This run uses the IHP SG13G2 PDK with a modified .lib file. The gates' delay, capacitance and power values were changed, so the results differ from those of the original IHP SG13G2. The other PDK files (.lef, .gds, wire RC) are unchanged.

`src/rtl/hazard_stall_ctrl_if.sv`:
```
// Bundle between the ID/stage A pipeline registers and the hazard/stall controller.
// master = pipeline side (drives decode/stage A fields), slave = controller.
interface hazard_stall_ctrl_if;
  logic       id_valid;
  logic [3:0] id_rs1;
  logic [3:0] id_rs2;
  logic       id_use1;
  logic       id_use2;
  logic       id_halt;
  logic [7:0] ex_instr;
  logic [1:0] ex_memc;
  logic       ex_reg_wr;
  logic [3:0] ex_alu_ctrl;
  logic       stall_front;
  logic       stall_a;
  logic       bubble_a;
  logic       bubble_b;
  logic       haz1;
  logic       haz2;
  logic       halt_sys;

  modport master (
    output id_valid, id_rs1, id_rs2, id_use1, id_use2, id_halt,
    output ex_instr, ex_memc, ex_reg_wr, ex_alu_ctrl,
    input  stall_front, stall_a, bubble_a, bubble_b, haz1, haz2, halt_sys
  );

  modport slave (
    input  id_valid, id_rs1, id_rs2, id_use1, id_use2, id_halt,
    input  ex_instr, ex_memc, ex_reg_wr, ex_alu_ctrl,
    output stall_front, stall_a, bubble_a, bubble_b, haz1, haz2, halt_sys
  );
endinterface

```
`src/rtl/hazard_stall_ctrl.sv`:
```
// Hazard, stall, multi-cycle sequencing and drain-then-halt controller for the 4-stage core.
// Optional macro HAZ_FWD_EN: forward ALU results via haz1/haz2 instead of bubbling on every RAW.
module hazard_stall_ctrl #(
  parameter int         MC_CYCLES = 4,
  parameter logic [3:0] MC_CTRL   = 4'hF
) (
  input  logic                 clk,
  input  logic                 rst,
  hazard_stall_ctrl_if.slave   io_bus,
  output logic [1:0]           o_dbg_state
);

  typedef enum logic [1:0] {
    IDLE    = 2'd0,
    MC_BUSY = 2'd1,
    DRAIN   = 2'd2,
    HALTED  = 2'd3
  } state_t;

  state_t     r_state;
  state_t     w_next;
  logic [3:0] r_mc_cnt;
  logic [3:0] w_mc_cnt_nxt;

  logic w_match1, w_match2, w_mc_op, w_load_use, w_fwd1, w_fwd2, w_eval;
  logic w_stall_front, w_stall_a, w_bubble_a, w_bubble_b, w_haz1, w_haz2, w_halt_sys;
  logic w_unused;

  assign w_unused = ^{io_bus.ex_instr[7:4], io_bus.ex_memc[0]};

  // Register 0 is hardwired, so a write to it never creates a dependency.
  assign w_match1 = io_bus.id_valid & io_bus.id_use1 & io_bus.ex_reg_wr &
                    (io_bus.ex_instr[3:0] != 4'd0) & (io_bus.id_rs1 == io_bus.ex_instr[3:0]);
  assign w_match2 = io_bus.id_valid & io_bus.id_use2 & io_bus.ex_reg_wr &
                    (io_bus.ex_instr[3:0] != 4'd0) & (io_bus.id_rs2 == io_bus.ex_instr[3:0]);
  assign w_mc_op  = (io_bus.ex_alu_ctrl == MC_CTRL);

`ifdef HAZ_FWD_EN
  assign w_load_use = (w_match1 | w_match2) & io_bus.ex_memc[1];
  assign w_fwd1     = w_match1 & ~io_bus.ex_memc[1];
  assign w_fwd2     = w_match2 & ~io_bus.ex_memc[1];
`else
  assign w_load_use = w_match1 | w_match2;
  assign w_fwd1     = 1'b0;
  assign w_fwd2     = 1'b0;
`endif

  always_ff @(posedge clk or posedge rst) begin
    if (rst) begin
      r_state  <= IDLE;
      r_mc_cnt <= 4'd0;
    end else begin
      r_state  <= w_next;
      r_mc_cnt <= w_mc_cnt_nxt;
    end
  end

  always_comb begin
    w_next        = r_state;
    w_mc_cnt_nxt  = r_mc_cnt;
    w_eval        = 1'b0;
    w_stall_front = 1'b0;
    w_stall_a     = 1'b0;
    w_bubble_a    = 1'b0;
    w_bubble_b    = 1'b0;
    w_haz1        = 1'b0;
    w_haz2        = 1'b0;
    w_halt_sys    = 1'b0;

    case (r_state)
      IDLE: begin
        w_haz1 = w_fwd1;
        w_haz2 = w_fwd2;
        if (w_mc_op) begin
          w_stall_front = 1'b1;
          w_stall_a     = 1'b1;
          w_bubble_b    = 1'b1;
          w_mc_cnt_nxt  = 4'(MC_CYCLES - 2);
          w_next        = MC_BUSY;
        end else begin
          w_eval = 1'b1;
        end
      end
      MC_BUSY: begin
        if (r_mc_cnt != 4'd0) begin
          w_stall_front = 1'b1;
          w_stall_a     = 1'b1;
          w_bubble_b    = 1'b1;
          w_mc_cnt_nxt  = r_mc_cnt - 4'd1;
        end else begin
          // Release cycle: the op still sits in stage A, so do not re-detect it.
          w_next = IDLE;
          w_eval = 1'b1;
          w_haz1 = w_fwd1;
          w_haz2 = w_fwd2;
        end
      end
      DRAIN: begin
        w_stall_front = 1'b1;
        w_bubble_a    = 1'b1;
        w_next        = HALTED;
      end
      default: begin
        w_stall_front = 1'b1;
        w_halt_sys    = 1'b1;
      end
    endcase

    if (w_eval) begin
      if (w_load_use) begin
        w_stall_front = 1'b1;
        w_bubble_a    = 1'b1;
      end else if (io_bus.id_valid & io_bus.id_halt) begin
        w_stall_front = 1'b1;
        w_bubble_a    = 1'b1;
        w_next        = DRAIN;
      end
    end
  end

  // Outputs are held low while reset is asserted, whatever the inputs show.
  assign io_bus.stall_front = w_stall_front & ~rst;
  assign io_bus.stall_a     = w_stall_a & ~rst;
  assign io_bus.bubble_a    = w_bubble_a & ~rst;
  assign io_bus.bubble_b    = w_bubble_b & ~rst;
  assign io_bus.haz1        = w_haz1 & ~rst;
  assign io_bus.haz2        = w_haz2 & ~rst;
  assign io_bus.halt_sys    = w_halt_sys & ~rst;
  assign o_dbg_state        = r_state;

endmodule

```
`src/flat_wrapper.sv`:
```
// flat-port wrapper written by rule: the top's interface ports become plain ports
module hazard_stall_ctrl_flat 
#(
  parameter int         MC_CYCLES = 4,
  parameter logic [3:0] MC_CTRL   = 4'hF
)
  (clk, rst, o_dbg_state, io_bus_id_valid, io_bus_id_rs1, io_bus_id_rs2, io_bus_id_use1, io_bus_id_use2, io_bus_id_halt, io_bus_ex_instr, io_bus_ex_memc, io_bus_ex_reg_wr, io_bus_ex_alu_ctrl, io_bus_stall_front, io_bus_stall_a, io_bus_bubble_a, io_bus_bubble_b, io_bus_haz1, io_bus_haz2, io_bus_halt_sys);
  hazard_stall_ctrl_if io_bus_i ();
  input  logic clk;
  input  logic rst;
  output logic [1:0] o_dbg_state;
  input wire logic [$bits(io_bus_i.id_valid)-1:0] io_bus_id_valid;
  input wire logic [$bits(io_bus_i.id_rs1)-1:0] io_bus_id_rs1;
  input wire logic [$bits(io_bus_i.id_rs2)-1:0] io_bus_id_rs2;
  input wire logic [$bits(io_bus_i.id_use1)-1:0] io_bus_id_use1;
  input wire logic [$bits(io_bus_i.id_use2)-1:0] io_bus_id_use2;
  input wire logic [$bits(io_bus_i.id_halt)-1:0] io_bus_id_halt;
  input wire logic [$bits(io_bus_i.ex_instr)-1:0] io_bus_ex_instr;
  input wire logic [$bits(io_bus_i.ex_memc)-1:0] io_bus_ex_memc;
  input wire logic [$bits(io_bus_i.ex_reg_wr)-1:0] io_bus_ex_reg_wr;
  input wire logic [$bits(io_bus_i.ex_alu_ctrl)-1:0] io_bus_ex_alu_ctrl;
  output wire logic [$bits(io_bus_i.stall_front)-1:0] io_bus_stall_front;
  output wire logic [$bits(io_bus_i.stall_a)-1:0] io_bus_stall_a;
  output wire logic [$bits(io_bus_i.bubble_a)-1:0] io_bus_bubble_a;
  output wire logic [$bits(io_bus_i.bubble_b)-1:0] io_bus_bubble_b;
  output wire logic [$bits(io_bus_i.haz1)-1:0] io_bus_haz1;
  output wire logic [$bits(io_bus_i.haz2)-1:0] io_bus_haz2;
  output wire logic [$bits(io_bus_i.halt_sys)-1:0] io_bus_halt_sys;
  assign io_bus_i.id_valid = io_bus_id_valid;
  assign io_bus_i.id_rs1 = io_bus_id_rs1;
  assign io_bus_i.id_rs2 = io_bus_id_rs2;
  assign io_bus_i.id_use1 = io_bus_id_use1;
  assign io_bus_i.id_use2 = io_bus_id_use2;
  assign io_bus_i.id_halt = io_bus_id_halt;
  assign io_bus_i.ex_instr = io_bus_ex_instr;
  assign io_bus_i.ex_memc = io_bus_ex_memc;
  assign io_bus_i.ex_reg_wr = io_bus_ex_reg_wr;
  assign io_bus_i.ex_alu_ctrl = io_bus_ex_alu_ctrl;
  assign io_bus_stall_front = io_bus_i.stall_front;
  assign io_bus_stall_a = io_bus_i.stall_a;
  assign io_bus_bubble_a = io_bus_i.bubble_a;
  assign io_bus_bubble_b = io_bus_i.bubble_b;
  assign io_bus_haz1 = io_bus_i.haz1;
  assign io_bus_haz2 = io_bus_i.haz2;
  assign io_bus_halt_sys = io_bus_i.halt_sys;
  hazard_stall_ctrl #(.MC_CYCLES(MC_CYCLES), .MC_CTRL(MC_CTRL)) u_core (.clk(clk), .rst(rst), .io_bus(io_bus_i), .o_dbg_state(o_dbg_state));
endmodule
```
`config.mk`:
```
export PLATFORM = ihp-sg13g2
export DESIGN_NAME = hazard_stall_ctrl_flat
export DESIGN_NICKNAME = d
export VERILOG_FILES = /design/src/rtl/hazard_stall_ctrl_if.sv /design/src/rtl/hazard_stall_ctrl.sv /design/src/flat_wrapper.sv
export SDC_FILE = /design/constraint.sdc
export NUM_CORES = 1
export LEC_CHECK = 0
export BUFFER_PORTS_ARGS = -buffer_cell sg13g2_buf_2
export CELL_PAD_IN_SITES_DETAIL_PLACEMENT = 2
export CELL_PAD_IN_SITES_GLOBAL_PLACEMENT = 2
export CORE_AREA = 22 22 85 88
export CTS_CLUSTER_DIAMETER = 100
export DETAILED_ROUTE_END_ITERATION = 16
export DIE_AREA = 0 0 107 110
export LIB_FILES = /design/modified/sg13g2_stdcell_typ_1p20V_25C.lib
export PLACE_DENSITY = 0.77
export SYNTH_ARGS = -nofsm -noshare
export SYNTH_HDL_FRONTEND = slang
export SYNTH_SLANG_ARGS = --single-unit
```
`constraint.sdc`:
```
create_clock -name clk -period 1.45 [get_ports clk]
set_clock_uncertainty 0.05 [all_clocks]
set_input_delay 0.0725 -clock clk [delete_from_list [all_inputs] [get_ports clk]]
set_output_delay 0.0725 -clock clk [all_outputs]
set_load 0.02 [all_outputs]
```
`ihp-sg13g2_excerpts/config.mk`:
```
# Some lines of ihp-sg13g2/config.mk
# A value set with ?= is a default, which the design's own settings replace.
export DONT_USE_CELLS += \
sg13g2_lgcp_1 \
sg13g2_sighold \
sg13g2_slgcp_1 \
sg13g2_dfrbp_2
export CORE_MARGIN ?= 17.5
export PLACE_DENSITY ?= 0.65
export MIN_ROUTING_LAYER    ?= Metal2
export MAX_ROUTING_LAYER    ?= Metal5
```
`ihp-sg13g2_excerpts/tech.lef`:
```
# Some lines of ihp-sg13g2/lef/sg13g2_tech.lef
LAYER Metal1
  TYPE ROUTING ;
  DIRECTION HORIZONTAL ;
  PITCH 0.42 ;
  WIDTH 0.16 ;
END Metal1
LAYER Metal2
  TYPE ROUTING ;
  DIRECTION VERTICAL ;
  PITCH 0.48 ;
  WIDTH 0.20 ;
END Metal2
LAYER Metal3
  TYPE ROUTING ;
  DIRECTION HORIZONTAL ;
  PITCH 0.42 ;
  WIDTH 0.20 ;
END Metal3
LAYER Metal4
  TYPE ROUTING ;
  DIRECTION VERTICAL ;
  PITCH 0.48 ;
  WIDTH 0.20 ;
END Metal4
LAYER Metal5
  TYPE ROUTING ;
  DIRECTION HORIZONTAL ;
  PITCH 0.42 ;
  WIDTH 0.20 ;
END Metal5
# Some lines of ihp-sg13g2/lef/sg13g2_stdcell.lef
SITE CoreSite
  CLASS CORE ;
  SIZE 0.48 BY 3.78 ;
END CoreSite
```
`ihp-sg13g2_excerpts/setRC.tcl`:
```
# Some lines of ihp-sg13g2/setRC.tcl
# kohm/um and pF/um, for estimates until the routed wires are extracted.
set_layer_rc -layer Metal2 -resistance 2.53519E-03 -capacitance 1.69121E-04
set_layer_rc -layer Metal3 -resistance 1.54329E-03 -capacitance 1.82832E-04
set_layer_rc -layer Metal4 -resistance 6.31424E-04 -capacitance 1.66454E-04
set_layer_rc -layer Metal5 -resistance 6.84051E-04 -capacitance 8.57431E-05
set_wire_rc -signal -resistance 2.07259E-03 -capacitance 1.73072E-04
set_wire_rc -clock -resistance 2.48603E-03 -capacitance 1.44812E-04
```
`ihp-sg13g2_excerpts/modified/cells.lib`:
```
/* Modified .lib (not the original IHP SG13G2 values) */
/* Excerpt of the modified library that the flow read. It holds, for a selection of cell families,
   the type with the most instances after synthesis (run 1). Some cells of the worst setup path
   after layout (run 1) are included. Delay tables are given for some arcs of that path, cut to the
   rows and columns near its slews and loads. Of an arc's conditions, only those that set its delay
   on the path are kept. The other tables are samples, cut to their first index points. Everything
   else is left out. */
/* /design/modified/sg13g2_stdcell_typ_1p20V_25C.lib (modified) */
library (sg13g2_stdcell_typ_1p20V_25C) {
  delay_model : table_lookup;
  capacitive_load_unit (1,pf);
  leakage_power_unit : "1pW";
  time_unit : "1ns";
  voltage_unit : "1V";
  input_threshold_pct_fall : 50;
  input_threshold_pct_rise : 50;
  nom_voltage : 1.2;
  output_threshold_pct_fall : 50;
  output_threshold_pct_rise : 50;
  slew_lower_threshold_pct_fall : 20;
  slew_lower_threshold_pct_rise : 20;
  slew_upper_threshold_pct_fall : 80;
  slew_upper_threshold_pct_rise : 80;
  power_lut_template (POWER_7x7ds1) {
    variable_1 : input_transition_time;
    variable_2 : total_output_net_capacitance;
  }
  lu_table_template (TIMING_DELAY_7x7ds1) {
    variable_1 : input_net_transition;
    variable_2 : total_output_net_capacitance;
  }
  power_lut_template (passive_POWER_7x1ds1) {
    variable_1 : input_transition_time;
  }
  cell (sg13g2_a21o_1) {
    area : 12.7008;
    pin (X) {
      direction : "output";
      function : "((A1*A2)+B1)";
      timing () {
        related_pin : "A2";
        timing_sense : positive_unate;
        timing_type : combinational;
        when : "!B1";
        cell_fall (TIMING_DELAY_7x7ds1) {
          index_1 ("0.0186, 0.0966");
          index_2 ("0.0234, 0.039");
          values ( \
            "0.15183, 0.185116", \
            "0.181187, 0.214415" \
          );
        }
      }
    }
    pin (A1) {
      direction : "input";
      capacitance : 0.00236429;
      rise_capacitance : 0.00235768;
      fall_capacitance : 0.00237092;
    }
    pin (A2) {
      direction : "input";
      capacitance : 0.00244239;
      rise_capacitance : 0.00248071;
      fall_capacitance : 0.00240405;
    }
    pin (B1) {
      direction : "input";
      capacitance : 0.00228952;
      rise_capacitance : 0.00234549;
      fall_capacitance : 0.00223356;
    }
  }
  cell (sg13g2_a21oi_1) {
    area : 9.072;
    cell_leakage_power : 60.6728;
    pin (Y) {
      direction : "output";
      function : "!((A1*A2)+B1)";
    }
    pin (A1) {
      direction : "input";
      capacitance : 0.00262211;
      rise_capacitance : 0.00259775;
      fall_capacitance : 0.00264647;
    }
    pin (A2) {
      direction : "input";
      capacitance : 0.00265306;
      rise_capacitance : 0.00269336;
      fall_capacitance : 0.00261275;
    }
    pin (B1) {
      direction : "input";
      capacitance : 0.00250411;
      rise_capacitance : 0.00256546;
      fall_capacitance : 0.00244278;
    }
  }
  cell (sg13g2_and2_1) {
    area : 9.072;
    cell_leakage_power : 52.2918;
    pin (X) {
      direction : "output";
      function : "(A*B)";
      timing () {
        related_pin : "A";
        timing_sense : positive_unate;
        timing_type : combinational;
        cell_rise (TIMING_DELAY_7x7ds1) {
          index_1 ("0.0186, 0.0966");
          index_2 ("0.001, 0.0234, 0.039");
          values ( \
            "0.0377896, 0.0769967, 0.101907", \
            "0.0561377, 0.0958996, 0.120767" \
          );
        }
      }
    }
    pin (A) {
      direction : "input";
      capacitance : 0.00251713;
      rise_capacitance : 0.00251893;
      fall_capacitance : 0.00251533;
    }
    pin (B) {
      direction : "input";
      capacitance : 0.00251076;
      rise_capacitance : 0.0025636;
      fall_capacitance : 0.00245791;
    }
  }
  cell (sg13g2_buf_1) {
    area : 7.2576;
    cell_leakage_power : 63.9839;
    pin (X) {
      direction : "output";
      function : "A";
    }
    pin (A) {
      direction : "input";
      capacitance : 0.00235393;
      rise_capacitance : 0.00238444;
      fall_capacitance : 0.00232341;
    }
  }
  cell (sg13g2_buf_2) {
    area : 9.072;
    pin (X) {
      direction : "output";
      function : "A";
      timing () {
        related_pin : "A";
        timing_sense : positive_unate;
        timing_type : combinational;
        cell_rise (TIMING_DELAY_7x7ds1) {
          index_1 ("0.0186, 0.0966");
          index_2 ("0.001, 0.0468, 0.078");
          values ( \
            "0.0342017, 0.0769832, 0.10368", \
            "0.0570401, 0.100481, 0.127148" \
          );
        }
      }
    }
    pin (A) {
      direction : "input";
      capacitance : 0.00272403;
      rise_capacitance : 0.00276952;
      fall_capacitance : 0.00267854;
    }
  }
  cell (sg13g2_dfrbpq_1) {
    area : 48.9888;
    cell_leakage_power : 275.679;
    pin (Q) {
      direction : "output";
      function : "IQ";
      timing () {
        related_pin : "CLK";
        timing_sense : non_unate;
        timing_type : rising_edge;
        cell_fall (TIMING_DELAY_7x7ds1) {
          index_1 ("0.0186, 0.0966");
          index_2 ("0.001, 0.0234, 0.039");
          values ( \
            "0.0879424, 0.119197, 0.138927", \
            "0.10938, 0.140706, 0.160514" \
          );
        }
      }
    }
    pin (CLK) {
      direction : "input";
      capacitance : 0.00243732;
      rise_capacitance : 0.00261303;
      fall_capacitance : 0.00223232;
      internal_power () {
        rise_power (passive_POWER_7x1ds1) {
          index_1 ("0.0186, 0.0966, 0.174");
          values ( \
            "0.00806416, 0.00778216, 0.00780144" \
          );
        }
      }
    }
    pin (D) {
      direction : "input";
      capacitance : 0.00124927;
      rise_capacitance : 0.00124039;
      fall_capacitance : 0.00125815;
    }
    pin (RESET_B) {
      direction : "input";
      capacitance : 0.00447626;
      rise_capacitance : 0.004485;
      fall_capacitance : 0.00446897;
    }
    ff (IQ,IQN) {
      clear : "RESET_B'";
      clocked_on : "CLK";
      next_state : "D";
    }
  }
  cell (sg13g2_inv_1) {
    area : 5.4432;
    cell_leakage_power : 26.4613;
    pin (Y) {
      direction : "output";
      function : "!(A)";
      timing () {
        related_pin : "A";
        timing_sense : negative_unate;
        timing_type : combinational;
        cell_rise (TIMING_DELAY_7x7ds1) {
          index_1 ("0.0186, 0.0966");
          index_2 ("0.001, 0.0234, 0.039");
          values ( \
            "0.0197421, 0.081501, 0.123012", \
            "0.0382401, 0.122284, 0.165448" \
          );
        }
      }
    }
    pin (A) {
      direction : "input";
      capacitance : 0.00272408;
      rise_capacitance : 0.00277324;
      fall_capacitance : 0.00267492;
    }
  }
  cell (sg13g2_nand2b_1) {
    area : 9.072;
    cell_leakage_power : 47.5887;
    pin (Y) {
      direction : "output";
      function : "!(!A_N*B)";
      timing () {
        related_pin : "A_N";
        timing_sense : positive_unate;
        timing_type : combinational;
        cell_fall (TIMING_DELAY_7x7ds1) {
          index_1 ("0.0186, 0.0966");
          index_2 ("0.001, 0.0234, 0.039");
          values ( \
            "0.0551323, 0.139644, 0.196033", \
            "0.0834751, 0.168509, 0.225034" \
          );
        }
      }
      internal_power () {
        related_pin : "B";
        rise_power (POWER_7x7ds1) {
          index_1 ("0.0186, 0.0966");
          index_2 ("0.001, 0.0234");
          values ( \
            "0.00158892, 0.001708", \
            "0.00147641, 0.00160542" \
          );
        }
      }
    }
    pin (A_N) {
      direction : "input";
      capacitance : 0.00260093;
      rise_capacitance : 0.00263564;
      fall_capacitance : 0.00256622;
    }
    pin (B) {
      direction : "input";
      capacitance : 0.00350943;
      rise_capacitance : 0.0036467;
      fall_capacitance : 0.00337217;
    }
  }
  cell (sg13g2_nand3b_1) {
    area : 12.7008;
    pin (Y) {
      direction : "output";
      function : "!(!A_N*B*C)";
      timing () {
        related_pin : "B";
        timing_sense : negative_unate;
        timing_type : combinational;
        cell_fall (TIMING_DELAY_7x7ds1) {
          index_1 ("0.0186, 0.0966");
          index_2 ("0.001, 0.0234");
          values ( \
            "0.0494837, 0.16933", \
            "0.0713046, 0.198826" \
          );
        }
      }
    }
    pin (A_N) {
      direction : "input";
      capacitance : 0.00257817;
      rise_capacitance : 0.00261292;
      fall_capacitance : 0.0025434;
    }
    pin (B) {
      direction : "input";
      capacitance : 0.00344878;
      rise_capacitance : 0.0035714;
      fall_capacitance : 0.00332616;
    }
    pin (C) {
      direction : "input";
      capacitance : 0.00346821;
      rise_capacitance : 0.00360893;
      fall_capacitance : 0.00332749;
    }
  }
  cell (sg13g2_nor2_1) {
    area : 7.2576;
    cell_leakage_power : 45.6079;
    pin (Y) {
      direction : "output";
      function : "!(A+B)";
    }
    pin (A) {
      direction : "input";
      capacitance : 0.00361841;
      rise_capacitance : 0.00358449;
      fall_capacitance : 0.00365232;
    }
    pin (B) {
      direction : "input";
      capacitance : 0.00347368;
      rise_capacitance : 0.0035614;
      fall_capacitance : 0.00338595;
    }
  }
  cell (sg13g2_nor3_2) {
    area : 16.3296;
    pin (Y) {
      direction : "output";
      function : "!(A+B+C)";
      timing () {
        related_pin : "A";
        timing_sense : negative_unate;
        timing_type : combinational;
        cell_rise (TIMING_DELAY_7x7ds1) {
          index_1 ("0.0186, 0.0966");
          index_2 ("0.001, 0.0468");
          values ( \
            "0.0460815, 0.181179", \
            "0.0626277, 0.199235" \
          );
        }
      }
    }
    pin (A) {
      direction : "input";
      capacitance : 0.00685403;
      rise_capacitance : 0.00677575;
      fall_capacitance : 0.00693231;
    }
    pin (B) {
      direction : "input";
      capacitance : 0.00684464;
      rise_capacitance : 0.00684268;
      fall_capacitance : 0.00684659;
    }
    pin (C) {
      direction : "input";
      capacitance : 0.0066305;
      rise_capacitance : 0.00683435;
      fall_capacitance : 0.00642664;
    }
  }
  cell (sg13g2_o21ai_1) {
    area : 9.072;
    cell_leakage_power : 58.2544;
    pin (Y) {
      direction : "output";
      function : "!((A1+A2)*B1)";
      timing () {
        related_pin : "A1";
        timing_sense : negative_unate;
        timing_type : combinational;
        cell_rise (TIMING_DELAY_7x7ds1) {
          index_1 ("0.0186, 0.0966, 0.174");
          index_2 ("0.001, 0.0234");
          values ( \
            "0.0507995, 0.169957", \
            "0.0724647, 0.194584", \
            "0.0865518, 0.215661" \
          );
        }
      }
    }
    pin (A1) {
      direction : "input";
      capacitance : 0.00296696;
      rise_capacitance : 0.00304848;
      fall_capacitance : 0.00288545;
    }
    pin (A2) {
      direction : "input";
      capacitance : 0.00293973;
      rise_capacitance : 0.00310424;
      fall_capacitance : 0.00277522;
    }
    pin (B1) {
      direction : "input";
      capacitance : 0.00282447;
      rise_capacitance : 0.00290367;
      fall_capacitance : 0.00274528;
    }
  }
  cell (sg13g2_or4_1) {
    area : 14.5152;
    cell_leakage_power : 48.4025;
    pin (X) {
      direction : "output";
      function : "(A+B+C+D)";
      timing () {
        related_pin : "A";
        timing_sense : positive_unate;
        timing_type : combinational;
        cell_rise (TIMING_DELAY_7x7ds1) {
          index_1 ("0.0186, 0.0966, 0.174");
          index_2 ("0.001, 0.0234");
          values ( \
            "0.0344505, 0.0699674", \
            "0.0564213, 0.0918602", \
            "0.0716035, 0.107672" \
          );
        }
      }
    }
    pin (A) {
      direction : "input";
      capacitance : 0.00279488;
      rise_capacitance : 0.0028091;
      fall_capacitance : 0.00278065;
    }
    pin (B) {
      direction : "input";
      capacitance : 0.00269692;
      rise_capacitance : 0.00273483;
      fall_capacitance : 0.00265902;
    }
    pin (C) {
      direction : "input";
      capacitance : 0.00266154;
      rise_capacitance : 0.0027166;
      fall_capacitance : 0.00260649;
    }
    pin (D) {
      direction : "input";
      capacitance : 0.00257287;
      rise_capacitance : 0.0026855;
      fall_capacitance : 0.00246025;
    }
  }
  cell (sg13g2_tielo) {
    area : 7.2576;
    cell_leakage_power : 39.9151;
    pin (L_LO) {
      direction : "output";
      function : "0";
    }
  }
  cell (sg13g2_xnor2_1) {
    area : 14.5152;
    cell_leakage_power : 151.918;
    pin (Y) {
      direction : "output";
      function : "!(A^B)";
      timing () {
        related_pin : "A";
        timing_sense : non_unate;
        timing_type : combinational;
        cell_rise (TIMING_DELAY_7x7ds1) {
          index_1 ("0.0186, 0.0966, 0.174");
          index_2 ("0.001, 0.0234");
          values ( \
            "0.0473246, 0.162181", \
            "0.0712859, 0.190167", \
            "0.0861711, 0.214339" \
          );
        }
      }
      internal_power () {
        related_pin : "B";
        rise_power (POWER_7x7ds1) {
          index_1 ("0.0186, 0.0966, 0.174");
          index_2 ("0.001, 0.0234");
          values ( \
            "0.011057, 0.011011", \
            "0.0105883, 0.0108074", \
            "0.010596, 0.0108268" \
          );
        }
      }
    }
    pin (A) {
      direction : "input";
      capacitance : 0.00640884;
      rise_capacitance : 0.00644668;
      fall_capacitance : 0.006371;
    }
    pin (B) {
      direction : "input";
      capacitance : 0.00580067;
      rise_capacitance : 0.00582496;
      fall_capacitance : 0.00577639;
    }
  }
}
```
Results with the modified .lib:
# The excerpt's cells in the synthesized netlist (run 1)
# synth_cell_usage
cell,count,total_area_um2
nand2b_1,10,90.7
dfrbpq_1,6,293.9
a21oi_1,5,45.4
xnor2_1,4,58.1
a21o_1,3,38.1
and2_1,3,27.2
o21ai_1,3,27.2
buf_1,3,21.8
nor2_1,3,21.8
inv_1,3,16.3
nor3_2,2,32.7
nand3b_1,2,25.4
or4_1,1,14.5
tielo,1,7.3
types not in the excerpt (10),16,161.4
all cells,65,881.8

# Worst setup path after layout (run 1), arc by arc
# Extracted parasitics: loads include the wires, and delays are computed at the effective capacitance, not at the whole load.
# layout_path_start
path_kind,register to output
launch_clk_at_ns,0.0816
# layout_path_arcs
cell,arc,edges,wire_delay_in_ns,in_slew_ns,fanout,output_load_pF,cell_delay_ns,t_out_ns
dfrbpq_1,CLK -> Q,rise -> fall,0.0000,0.0200,4,0.0215,0.1168,0.1985
nor3_2,A -> Y,fall -> rise,0.0001,0.0419,3,0.0170,0.0982,0.2968
nand3b_1,B -> Y,rise -> fall,0.0002,0.0916,1,0.0056,0.0961,0.3931
a21o_1,A2 -> X,fall -> fall,0.0001,0.0680,6,0.0257,0.1750,0.5682
nand2b_1,A_N -> Y,fall -> fall,0.0005,0.0841,1,0.0039,0.0898,0.6585
o21ai_1,A1 -> Y,fall -> rise,0.0000,0.0460,1,0.0036,0.0722,0.7307
buf_2,A -> X,rise -> rise,0.0000,0.0556,1,0.0221,0.0647,0.7955
# layout_path_end
arrival_ns,0.7957
required_time_ns,1.3275
path_slack_ns,0.5318

Results with the modified .lib:
==> results of run 1 <==
routing by layer:
| metal | wire length (µm) | global-route usage (%) |
|---|---|---|
| Metal5 | 0 | 0 |
| Metal4 | 0 | 0 |
| Metal3 | 1320 | 5.67 |
| Metal2 | 1270 | 7.76 |
state kept, by name (all words and copies together), names as in the netlist:
name,count
u_core.o_dbg_state,2
u_core.r_mc_cnt,4
logic make-up after synthesis:
kind of cell | count (synthesis) | synth area share (%)
and+or+nand+nor | 34 | 37.9
AOI/OAI and AO/OA | 12 | 13.8
buffers and inverters | 7 | 5.97
DFF | 6 | 33.3
xor gates and xnor gates | 5 | 8.23
other | 1 | 0.823
final cells by class:
type	instances	area [µm²]	share of cell area (%)
multi-input cells	51	528	45.6
flip-flops and latches	6	294	25.4
repair buffers	31	278	24.0
clock buffers	3	27.2	2.35
inverters	3	16.3	1.41
tie cells	2	14.5	1.25
power by group through the flow:
stage	clock network, mW	logic (mW)	registers (mW)
3_3_place_gp	0	0.231	0.237
3_5_place_dp	0	0.239	0.240
4_1_cts	0.0729	0.240	0.240
6_report	0.0696	0.235	0.239
5_1_grt	0.0790	0.264	0.245
2_1_floorplan	0	0.140	0.250
metrics by stage:
stage,std cells,worst slack (ns),total power [mW],cell area (µm²)
5_1_grt,96,0.451,0.587,1160
3_3_place_gp,93,0.635,0.468,1130
6_report,96,0.532,0.543,1160
2_1_floorplan,66,0.702,0.391,889
4_1_cts,96,0.516,0.553,1160
3_5_place_dp,93,0.614,0.480,1130
cells in the final DEF (no fill, tap or decap):
master           synthesis  layout
sg13g2_nor3_1            2       2
sg13g2_o21ai_1           3       3
sg13g2_nor4_1            1       1
sg13g2_or4_1             1       1
sg13g2_and3_1            1       1
sg13g2_nor3_2            2       2
sg13g2_nand2b_1         10      10
sg13g2_xnor2_1           4       4
sg13g2_nor2b_1           1       1
sg13g2_tielo             1       2
sg13g2_inv_1             3       3
sg13g2_nand4_1           2       2
sg13g2_a21oi_1           5       5
sg13g2_a22oi_1           1       1
sg13g2_buf_2             0      32
sg13g2_nor2_1            3       3
sg13g2_dfrbpq_1          6       6
sg13g2_and2_1            3       3
sg13g2_a21o_1            3       3
sg13g2_nand3b_1          2       2
sg13g2_nand3_1           3       3
sg13g2_xor2_1            1       1
sg13g2_buf_1             3       2
sg13g2_nand2_1           3       3
critical path, delay by kind of cell (launching register included):
family	cells	cell delay, ns
AND/OR/NAND/NOR	3	0.29
AO/OA/AOI/OAI	2	0.25
flip-flops	1	0.12
buffers and inverters	1	0.06
path summary, 6_finish.rpt:
kind	start	endpoint	slack, ns	cells after the start
min in group asynchronous	rst	u_core.o_dbg_state[1]	0.20	2
max in group asynchronous	rst	u_core.r_mc_cnt[2]	1.14	2
min reg2reg	u_core.r_mc_cnt[3]	u_core.r_mc_cnt[3]	0.12	2
max reg2reg	u_core.r_mc_cnt[1]	u_core.o_dbg_state[1]	0.68	5
max	u_core.r_mc_cnt[1]	io_bus_bubble_a	0.53	6
min	u_core.r_mc_cnt[3]	u_core.r_mc_cnt[3]	0.12	2
==> metrics.log, run 1 <==
[metrics] outcome: complete, no violations
[metrics] remaining routing DRC violations: 0
[metrics] cell chain of the critical path: nor3_2 -> nand3b_1 -> a21o_1 -> nand2b_1 -> o21ai_1 -> buf_2
[metrics] mean area per synthesized cell: 13.6 µm²
[metrics] number of CTS-inserted buffers: 3
[metrics] netlist area before placement: 882 µm²
[metrics] count of max-cap constraint violations: 0
[metrics] gr ovfl total: 0
[metrics] layout filler cell count: 314
[metrics] critical path launch point type: register
[metrics] antenna violations before repair: 0
[metrics] most common library cells after synthesis: sg13g2_nand2b_1, sg13g2_dfrbpq_1, sg13g2_a21oi_1, sg13g2_xnor2_1
[metrics] global-route wire length before repair: 4080 µm
[metrics] wire length per cell after detailed routing: 27.0 µm
[metrics] Synth area leaders: sg13g2_dfrbpq_1, sg13g2_nand2b_1, sg13g2_xnor2_1
[metrics] CP peak stage delay: 0.18 ns
[metrics] area delta synth->final: 31.3%
[metrics] Clock Power Share: 12.8%
[metrics] Vias: 511
[metrics] maximum clock path buffer count: 2
[metrics] crit end category: primary output
[metrics] post-CTS setup-driven buffer insertion count: 0
[metrics] antenna-violating nets left: 0
[metrics] CP max FO: 6
[metrics] antenna diode count: 0
[metrics] maximum number of pins on one net before global-route repair: 8
[metrics] crit path DAT: 0.80 ns
[metrics] share of the clock period used by the worst path after layout: 63.3%
[metrics] net switching power: 0.188 mW
[metrics] peak supply drop: 0.986 mV
[metrics] pin slew with the least headroom to its limit: 0.191 ns
[metrics] count of H-tree levels built during CTS: 1
[metrics] number of top-level pins: 38
[metrics] top-count cell post-synth: sg13g2_nand2b_1
[metrics] flip-flop and latch count after synthesis: 6
[metrics] clock root buffer master: sg13g2_buf_2
[metrics] tap cells: 0
[metrics] routability congestion estimate: 0.586
[metrics] clock tree from TritonCTS: built
[metrics] RSZ-0062 raised after global routing: no
[metrics] core region area: 4040 µm²
[metrics] synthesis warning total: 1
[metrics] Total Die Area: 11,800 µm²
[metrics] worst slew margin relative to its limit: 92.4%
[metrics] leakage component of the power: 121 nW
[metrics] most used flip-flop cell after synthesis: sg13g2_dfrbpq_1
[metrics] number of port buffers: 29
[metrics] biggest area consumer among synthesized cells: sg13g2_dfrbpq_1
[metrics] clock sink count: 6
[metrics] Pwr Density: 469 nW/µm²
[metrics] final hold slack: 0.122 ns
[metrics] post-route minimum period: 0.918 ns
[metrics] die height: 110 µm
[metrics] total wire length after detailed routing: 2590 µm
[metrics] clock insertion delay at the later pin of the skew report: 0.08 ns
[metrics] number of max-fanout violations in the final report: 0
[metrics] maximum operating frequency: 1090 MHz
[metrics] share of synthesized area occupied by flip-flops and latches: 33.3%
[metrics] category of the most critical setup path: reg -> out
[metrics] Final Hold Viols: 0
[metrics] number of buffers added to fix hold violations after cts: 0
[metrics] Sequential Power Share: 44.0%
[metrics] std cell rows: 17
[metrics] data required time at the worst endpoint: 1.33 ns
[metrics] HPWL after detailed placement: 2280 µm
[metrics] clock-pin slew on the worst setup and hold paths: 0.02 ns
[metrics] number of distinct library cells after synthesis: 24
[metrics] DR pass1 iterations: 2
[metrics] total setup violations reported at the end of the flow: 0
[metrics] library cell contributing the largest single delay on the critical path: sg13g2_a21o_1
[metrics] mean number of vias per cell: 5.32
[metrics] cells after synthesis: 65
[metrics] final max-slew violation count: 0
[metrics] part of the total power dissipated in combinational logic: 43.2%
[metrics] switching share of total power: 34.6%
[metrics] share of post-route cells with drive strength above 1: 35.4%
[metrics] post-synth top area share: 33.3%
[metrics] Internal Power: 0.355 mW
[metrics] HP Class: reg -> reg
[metrics] Total GRT Usage: 3.31%
[metrics] accumulated negative setup slack: 0 ns
[metrics] end-of-flow core utilization: 28.6%
[metrics] starting utilization of the core area: 21.8%
[metrics] Die Wd: 107 µm
[metrics] DR iter-0 viols: 43
[metrics] vias in the first global route: 602
[metrics] Nets: 127
[metrics] post-cts resize count: 0
Power figures use the tool's default switching activity.
==> inputs of run 2 (changes only) <==
==> constraint.sdc (replaced) <==
create_clock -name clk -period 0.9 [get_ports clk]
set_clock_uncertainty 0.05 [all_clocks]
set_input_delay 0.045 -clock clk [delete_from_list [all_inputs] [get_ports clk]]
set_output_delay 0.045 -clock clk [all_outputs]
set_load 0.02 [all_outputs]
Results with the modified .lib:
==> run 2 against run 1 <==
Sequential share of layout area is 0.31 points lower; die area is the same; core utilization grew 0.36 points; critical path depth did not move; hold slack worse by 0.021 ns.
==> metrics.log, run 2 (synthesized netlist as in run 1, its figures left out) <==
[metrics] outcome: complete, no violations
[metrics] remaining routing DRC violations: 0
[metrics] post-route standard cell area excluding fillers: 1170 µm²
[metrics] end-of-flow core utilization: 29.0%
[metrics] antenna diode count: 0
[metrics] startpoint of the lowest-slack register-to-register path: u_core.r_mc_cnt[1]
[metrics] area post-placement: 1140 µm²
[metrics] Total Die Area: 11,800 µm²
[metrics] Worst R2R Path Depth: 7
[metrics] clock sink count: 6
[metrics] leakage component of the power: 120 nW
[metrics] gr ovfl total: 0
[metrics] die height: 110 µm
[metrics] Die Wd: 107 µm
[metrics] clock tree from TritonCTS: built
[metrics] HP Class: in -> reg
[metrics] crit end category: primary output
[metrics] clock root buffer master: sg13g2_buf_2
[metrics] antenna violations before repair: 0
[metrics] total wire length after detailed routing: 2500 µm
[metrics] vias in the first global route: 611
[metrics] number of port buffers: 29
[metrics] library cell contributing the largest single delay on the critical path: sg13g2_a21o_1
[metrics] global-route wire length before repair: 3900 µm
[metrics] worst slew margin relative to its limit: 92.4%
[metrics] commonest non-fill, non-tap cell in the layout: sg13g2_buf_2
[metrics] setup slack of the worst register-to-register path: 0.12 ns
[metrics] cell chain of the critical path: nor3_2 -> nand3b_1 -> a21o_1 -> nand2b_1 -> o21ai_1 -> buf_2
[metrics] DR pass1 iterations: 2
[metrics] terminating pin of the worst hold path: u_core.o_dbg_state[1]
[metrics] share of post-route cells with drive strength above 1: 34.7%
[metrics] core region area: 4040 µm²
[metrics] count of H-tree levels built during CTS: 1
[metrics] category of the most critical setup path: reg -> out
[metrics] number of CTS-inserted buffers: 3
[metrics] mean number of vias per cell: 5.12
[metrics] Total GRT Usage: 3.14%
[metrics] std cell rows: 17
[metrics] wire length per cell after detailed routing: 25.5 µm
[metrics] worst hold path depth: 3
[metrics] critical path launch point type: register
[metrics] routability congestion estimate: 0.588
[metrics] total setup violations reported at the end of the flow: 0
[metrics] tap cells: 0
[metrics] final hold slack: 0.101 ns
[metrics] DR iter-0 viols: 22
[metrics] layout filler cell count: 313
[metrics] share of the clock period used by the worst path after layout: 91.8%
[metrics] crit path DAT: 0.73 ns
[metrics] antenna-violating nets left: 0
[metrics] CP peak stage delay: 0.14 ns
[metrics] maximum number of pins on one net before global-route repair: 9
[metrics] HPWL after detailed placement: 2230 µm
[metrics] number of max-fanout violations in the final report: 0
[metrics] number of top-level pins: 38
[metrics] clock-pin slew on the worst setup and hold paths: 0.02 ns
[metrics] post-route minimum period: 0.826 ns
[metrics] maximum operating frequency: 1210 MHz
[metrics] Final Hold Viols: 0
[metrics] clock insertion delay at the later pin of the skew report: 0.08 ns
[metrics] Nets: 129
[metrics] maximum clock path buffer count: 2
[metrics] RR Endpoint: u_core.r_mc_cnt[0]
[metrics] final max-slew violation count: 0
[metrics] starting utilization of the core area: 21.8%
[metrics] Pwr Density: 753 nW/µm²
[metrics] peak supply drop: 4.41 mV
[metrics] commonest non-fill, non-tap cells in the layout: sg13g2_buf_2, sg13g2_nand2b_1, sg13g2_dfrbpq_1, sg13g2_a21oi_1
[metrics] data required time at the worst endpoint: 0.81 ns
[metrics] count of max-cap constraint violations: 0
[metrics] worst hold start: io_bus_id_halt
[metrics] register with the highest flop count: u_core.r_mc_cnt
[metrics] flip-flop count of the largest register after layout: 4
[metrics] CP max FO: 4
[metrics] area delta synth->final: 32.9%
[metrics] pin slew with the least headroom to its limit: 0.190 ns
[metrics] Vias: 502
==> run 2: cell types whose count changed in the layout (fill, tap and decap cells not counted) <==
cell          previous run  this run
sg13g2_buf_1             2         4
==> run 2: worst max-delay path by stage <==
stage / startpoint / to / slack (ns) / depth (start not counted)
final: u_core.r_mc_cnt[1] / io_bus_bubble_a / 0.07 / 6
after global placement: u_core.r_mc_cnt[1] / io_bus_bubble_a / 0.15 / 6
after CTS: u_core.r_mc_cnt[1] / io_bus_bubble_a / 0.05 / 6
after detailed placement: u_core.r_mc_cnt[1] / u_core.r_mc_cnt[0] / 0.14 / 6
after floorplan: u_core.r_mc_cnt[1] / io_bus_bubble_a / 0.18 / 6
after global routing: u_core.r_mc_cnt[1] / io_bus_bubble_a / -0.001 / 6
==> run 2: per-stage QoR <==
stage	std cells	TNS (ns)	power, mW	setup slack (ns)
6_report	98	0	0.883	0.0740
5_1_grt	98	-0.00106	0.954	-0.00106
4_1_cts	97	0	0.894	0.0536
3_5_place_dp	94	0	0.775	0.141
3_3_place_gp	94	0	0.758	0.153
2_1_floorplan	66	0	0.629	0.179
==> run 2: layout make-up <==
cell class | instances | area, µm² | share of cell area (%)
multi-input cells | 51 | 528 | 45.0
clock buffers | 3 | 27.2 | 2.32
repair buffers | 33 | 292 | 24.9
tie cells | 2 | 14.5 | 1.24
flip-flops and latches | 6 | 294 | 25.1
inverters | 3 | 16.3 | 1.39
==> run 2: what timing repair did <==
item | in CTS | in global routing
resized for setup | 0 | 0
endpoints found under the setup margin | 0 | 1
setup buffers | 0 | 1
hold buffers | 0 | 0
==> run 2: power by group <==
group / internal (mW) / total [mW] / switching, mW
Clock: 0.0577 / 0.117 / 0.0594
Sequential: 0.330 / 0.389 / 0.0588
Combinational: 0.189 / 0.376 / 0.187
Total: 0.577 / 0.883 / 0.305
==> run 2: per-layer routing <==
| layer | global-route usage (%) | part of all wire [%] | wire length (µm) | up-vias |
|---|---|---|---|---|
| Metal1 | - | - | - | 290 |
| Metal2 | 6.86 | 46 | 1160 | 212 |
| Metal3 | 5.76 | 54 | 1340 | 0 |
| Metal4 | 0 | 0 | 0 | 0 |
| Metal5 | 0 | 0 | 0 | - |
==> run 2: worst max-delay path: cells and delay by family (launching register included) <==
family                 cells  cell delay [ns]
flip-flops                 1             0.12
AO/OA/AOI/OAI              2             0.21
AND/OR/NAND/NOR            3             0.25
buffers and inverters      1             0.06
==> inputs of run 3 (changes only) <==
--- a/config.mk
+++ b/config.mk
@@ -9,6 +9,7 @@
 export CELL_PAD_IN_SITES_DETAIL_PLACEMENT = 2
 export CELL_PAD_IN_SITES_GLOBAL_PLACEMENT = 2
 export CORE_AREA = 22 22 85 88
+export CTS_BUF_LIST = sg13g2_buf_8
 export CTS_CLUSTER_DIAMETER = 100
 export DETAILED_ROUTE_END_ITERATION = 16
 export DIE_AREA = 0 0 107 110
Results with the modified .lib:
==> run 3 against run 2 <==
Core utilization up 0.90 points; combinational power shrank 1%; cell area grew 3.1%; register-to-register slack gained 0.03 ns; sequential share of layout area decreased by 0.75 points.
==> metrics.log, run 3 (synthesized netlist as in run 1, its figures left out) <==
[metrics] clock sink count: 6
[metrics] flip-flop count of the largest register after layout: 4
[metrics] share of post-route cells with drive strength above 1: 35.1%
[metrics] total setup violations reported at the end of the flow: 0
[metrics] gr ovfl total: 0
[metrics] fin cells: 97
[metrics] post-route minimum period: 0.814 ns
[metrics] routability congestion estimate: 0.588
[metrics] antenna-violating nets left: 0
[metrics] share of the clock period used by the worst path after layout: 90.4%
[metrics] core region area: 4040 µm²
[metrics] Die Wd: 107 µm
[metrics] clock insertion delay at the later pin of the skew report: 0.07 ns
[metrics] Nets: 128
[metrics] remaining routing DRC violations: 0
[metrics] Pwr Density: 871 nW/µm²
[metrics] area delta synth->final: 37.0%
[metrics] number of top-level pins: 38
[metrics] die height: 110 µm
[metrics] antenna diode count: 0
[metrics] register with the highest flop count: u_core.r_mc_cnt
[metrics] CP max FO: 4
[metrics] tap cells: 0
[metrics] part of the total power dissipated in combinational logic: 35.3%
[metrics] number of max-fanout violations in the final report: 0
[metrics] category of the most critical setup path: reg -> out
[metrics] number of buffers added to fix hold violations after cts: 0
[metrics] Clock Power Share: 27.7%
[metrics] vias in the first global route: 610
[metrics] outcome: complete, no violations
[metrics] data required time at the worst endpoint: 0.81 ns
[metrics] post-CTS setup-driven buffer insertion count: 0
[metrics] Total GRT Usage: 3.14%
[metrics] antenna violations before repair: 0
[metrics] wire length per cell after detailed routing: 25.6 µm
[metrics] count of max-cap constraint violations: 0
[metrics] peak supply drop: 3.18 mV
[metrics] DR pass1 iterations: 2
[metrics] HP Class: in -> reg
[metrics] placed instance count: 94
[metrics] leakage component of the power: 119 nW
[metrics] DR iter-0 viols: 16
[metrics] pin slew with the least headroom to its limit: 0.190 ns
[metrics] global-route wire length before repair: 3920 µm
[metrics] clock tree from TritonCTS: built
[metrics] crit path DAT: 0.72 ns
[metrics] commonest non-fill, non-tap cell in the layout: sg13g2_buf_2
[metrics] startpoint of the lowest-slack register-to-register path: u_core.r_mc_cnt[1]
[metrics] crit end category: primary output
[metrics] std cell rows: 17
[metrics] Internal Power: 0.733 mW
[metrics] clock-pin slew on the worst setup and hold paths: 0.01 ns
[metrics] clock root buffer master: sg13g2_buf_8
[metrics] maximum number of pins on one net before global-route repair: 9
[metrics] worst hold start: io_bus_id_halt
[metrics] net switching power: 0.320 mW
[metrics] Final Hold Viols: 0
[metrics] critical path launch point type: register
[metrics] final max-slew violation count: 0
[metrics] CP peak stage delay: 0.15 ns
[metrics] Vias: 496
[metrics] Sequential Power Share: 37.0%
[metrics] Total Die Area: 11,800 µm²
[metrics] commonest non-fill, non-tap cells in the layout: sg13g2_buf_2, sg13g2_nand2b_1, sg13g2_dfrbpq_1, sg13g2_a21oi_1, sg13g2_xnor2_1
[metrics] RSZ-0062 raised after global routing: no
[metrics] accumulated negative setup slack: 0 ns
[metrics] Critical Path Start: u_core.r_mc_cnt[1]
[metrics] mean number of vias per cell: 5.11
[metrics] maximum clock path buffer count: 2
[metrics] post-cts resize count: 0
[metrics] number of port buffers: 29
[metrics] switching share of total power: 30.4%
[metrics] cell chain of the critical path: nor3_2 -> nand3b_1 -> a21o_1 -> nand2b_1 -> o21ai_1 -> buf_2
[metrics] count of H-tree levels built during CTS: 1
[metrics] maximum operating frequency: 1230 MHz
[metrics] starting utilization of the core area: 21.8%
[metrics] worst slew margin relative to its limit: 92.4%
[metrics] HPWL after detailed placement: 2230 µm
[metrics] library cell contributing the largest single delay on the critical path: sg13g2_a21o_1
[metrics] total wire length after detailed routing: 2490 µm
[metrics] number of CTS-inserted buffers: 3
## run 3: layout make-up
class,count,area [µm²]
Fill cell,310,2830
Multi-Input combinational cell,51,528
Sequential cell,6,294
Timing Repair Buffer,32,285
Clock buffer,3,70.8
Inverter,3,16.3
Tie cell,2,14.5
## run 3: metrics by stage
| step | cell area (µm²) | utilization (%) | total power, mW | setup WS [ns] | hold WS, ns |
|---|---|---|---|---|---|
| 2_1_floorplan | 889 | - | 0.629 | 0.179 | 0.0914 |
| 3_3_place_gp | 1140 | 28.2 | 0.758 | 0.153 | 0.116 |
| 3_5_place_dp | 1140 | 28.2 | 0.775 | 0.141 | 0.123 |
| 4_1_cts | 1210 | 29.9 | 1.07 | 0.0684 | 0.117 |
| 5_1_grt | 1210 | 29.9 | 1.13 | 0.0119 | 0.123 |
| 6_report | 1210 | 29.9 | 1.05 | 0.0860 | 0.117 |
## run 3: final timing paths
check | to | slack, ns | cells past startpoint
max | io_bus_bubble_a | 0.09 | 6
min in group asynchronous | u_core.o_dbg_state[0] | 0.18 | 2
min reg2reg | u_core.r_mc_cnt[3] | 0.12 | 2
max in group asynchronous | u_core.r_mc_cnt[2] | 0.60 | 2
max reg2reg | u_core.r_mc_cnt[0] | 0.15 | 6
min | u_core.o_dbg_state[1] | 0.12 | 3
## run 3: power by group through the flow
stage	clock network [mW]	logic, mW	registers (mW)
after floorplan	0	0.226	0.403
after global placement	0	0.369	0.389
after detailed placement	0	0.382	0.393
after CTS	0.296	0.384	0.393
after global routing	0.311	0.417	0.402
final	0.292	0.372	0.389
## run 3: worst max-delay path: cells and delay by family (launching register included)
kind	cells	cell delay (ns)
AOI/OAI and AO/OA	2	0.22
and+or+nand+nor	3	0.25
buffers and inverters	1	0.06
DFF	1	0.11
## run 3: metal layers
layer,routed length (µm),track usage [%],up-vias
Metal1,-,-,289
Metal2,1150,6.90,207
Metal3,1340,5.76,0
Metal4,0,0,0
Metal5,0,0,-
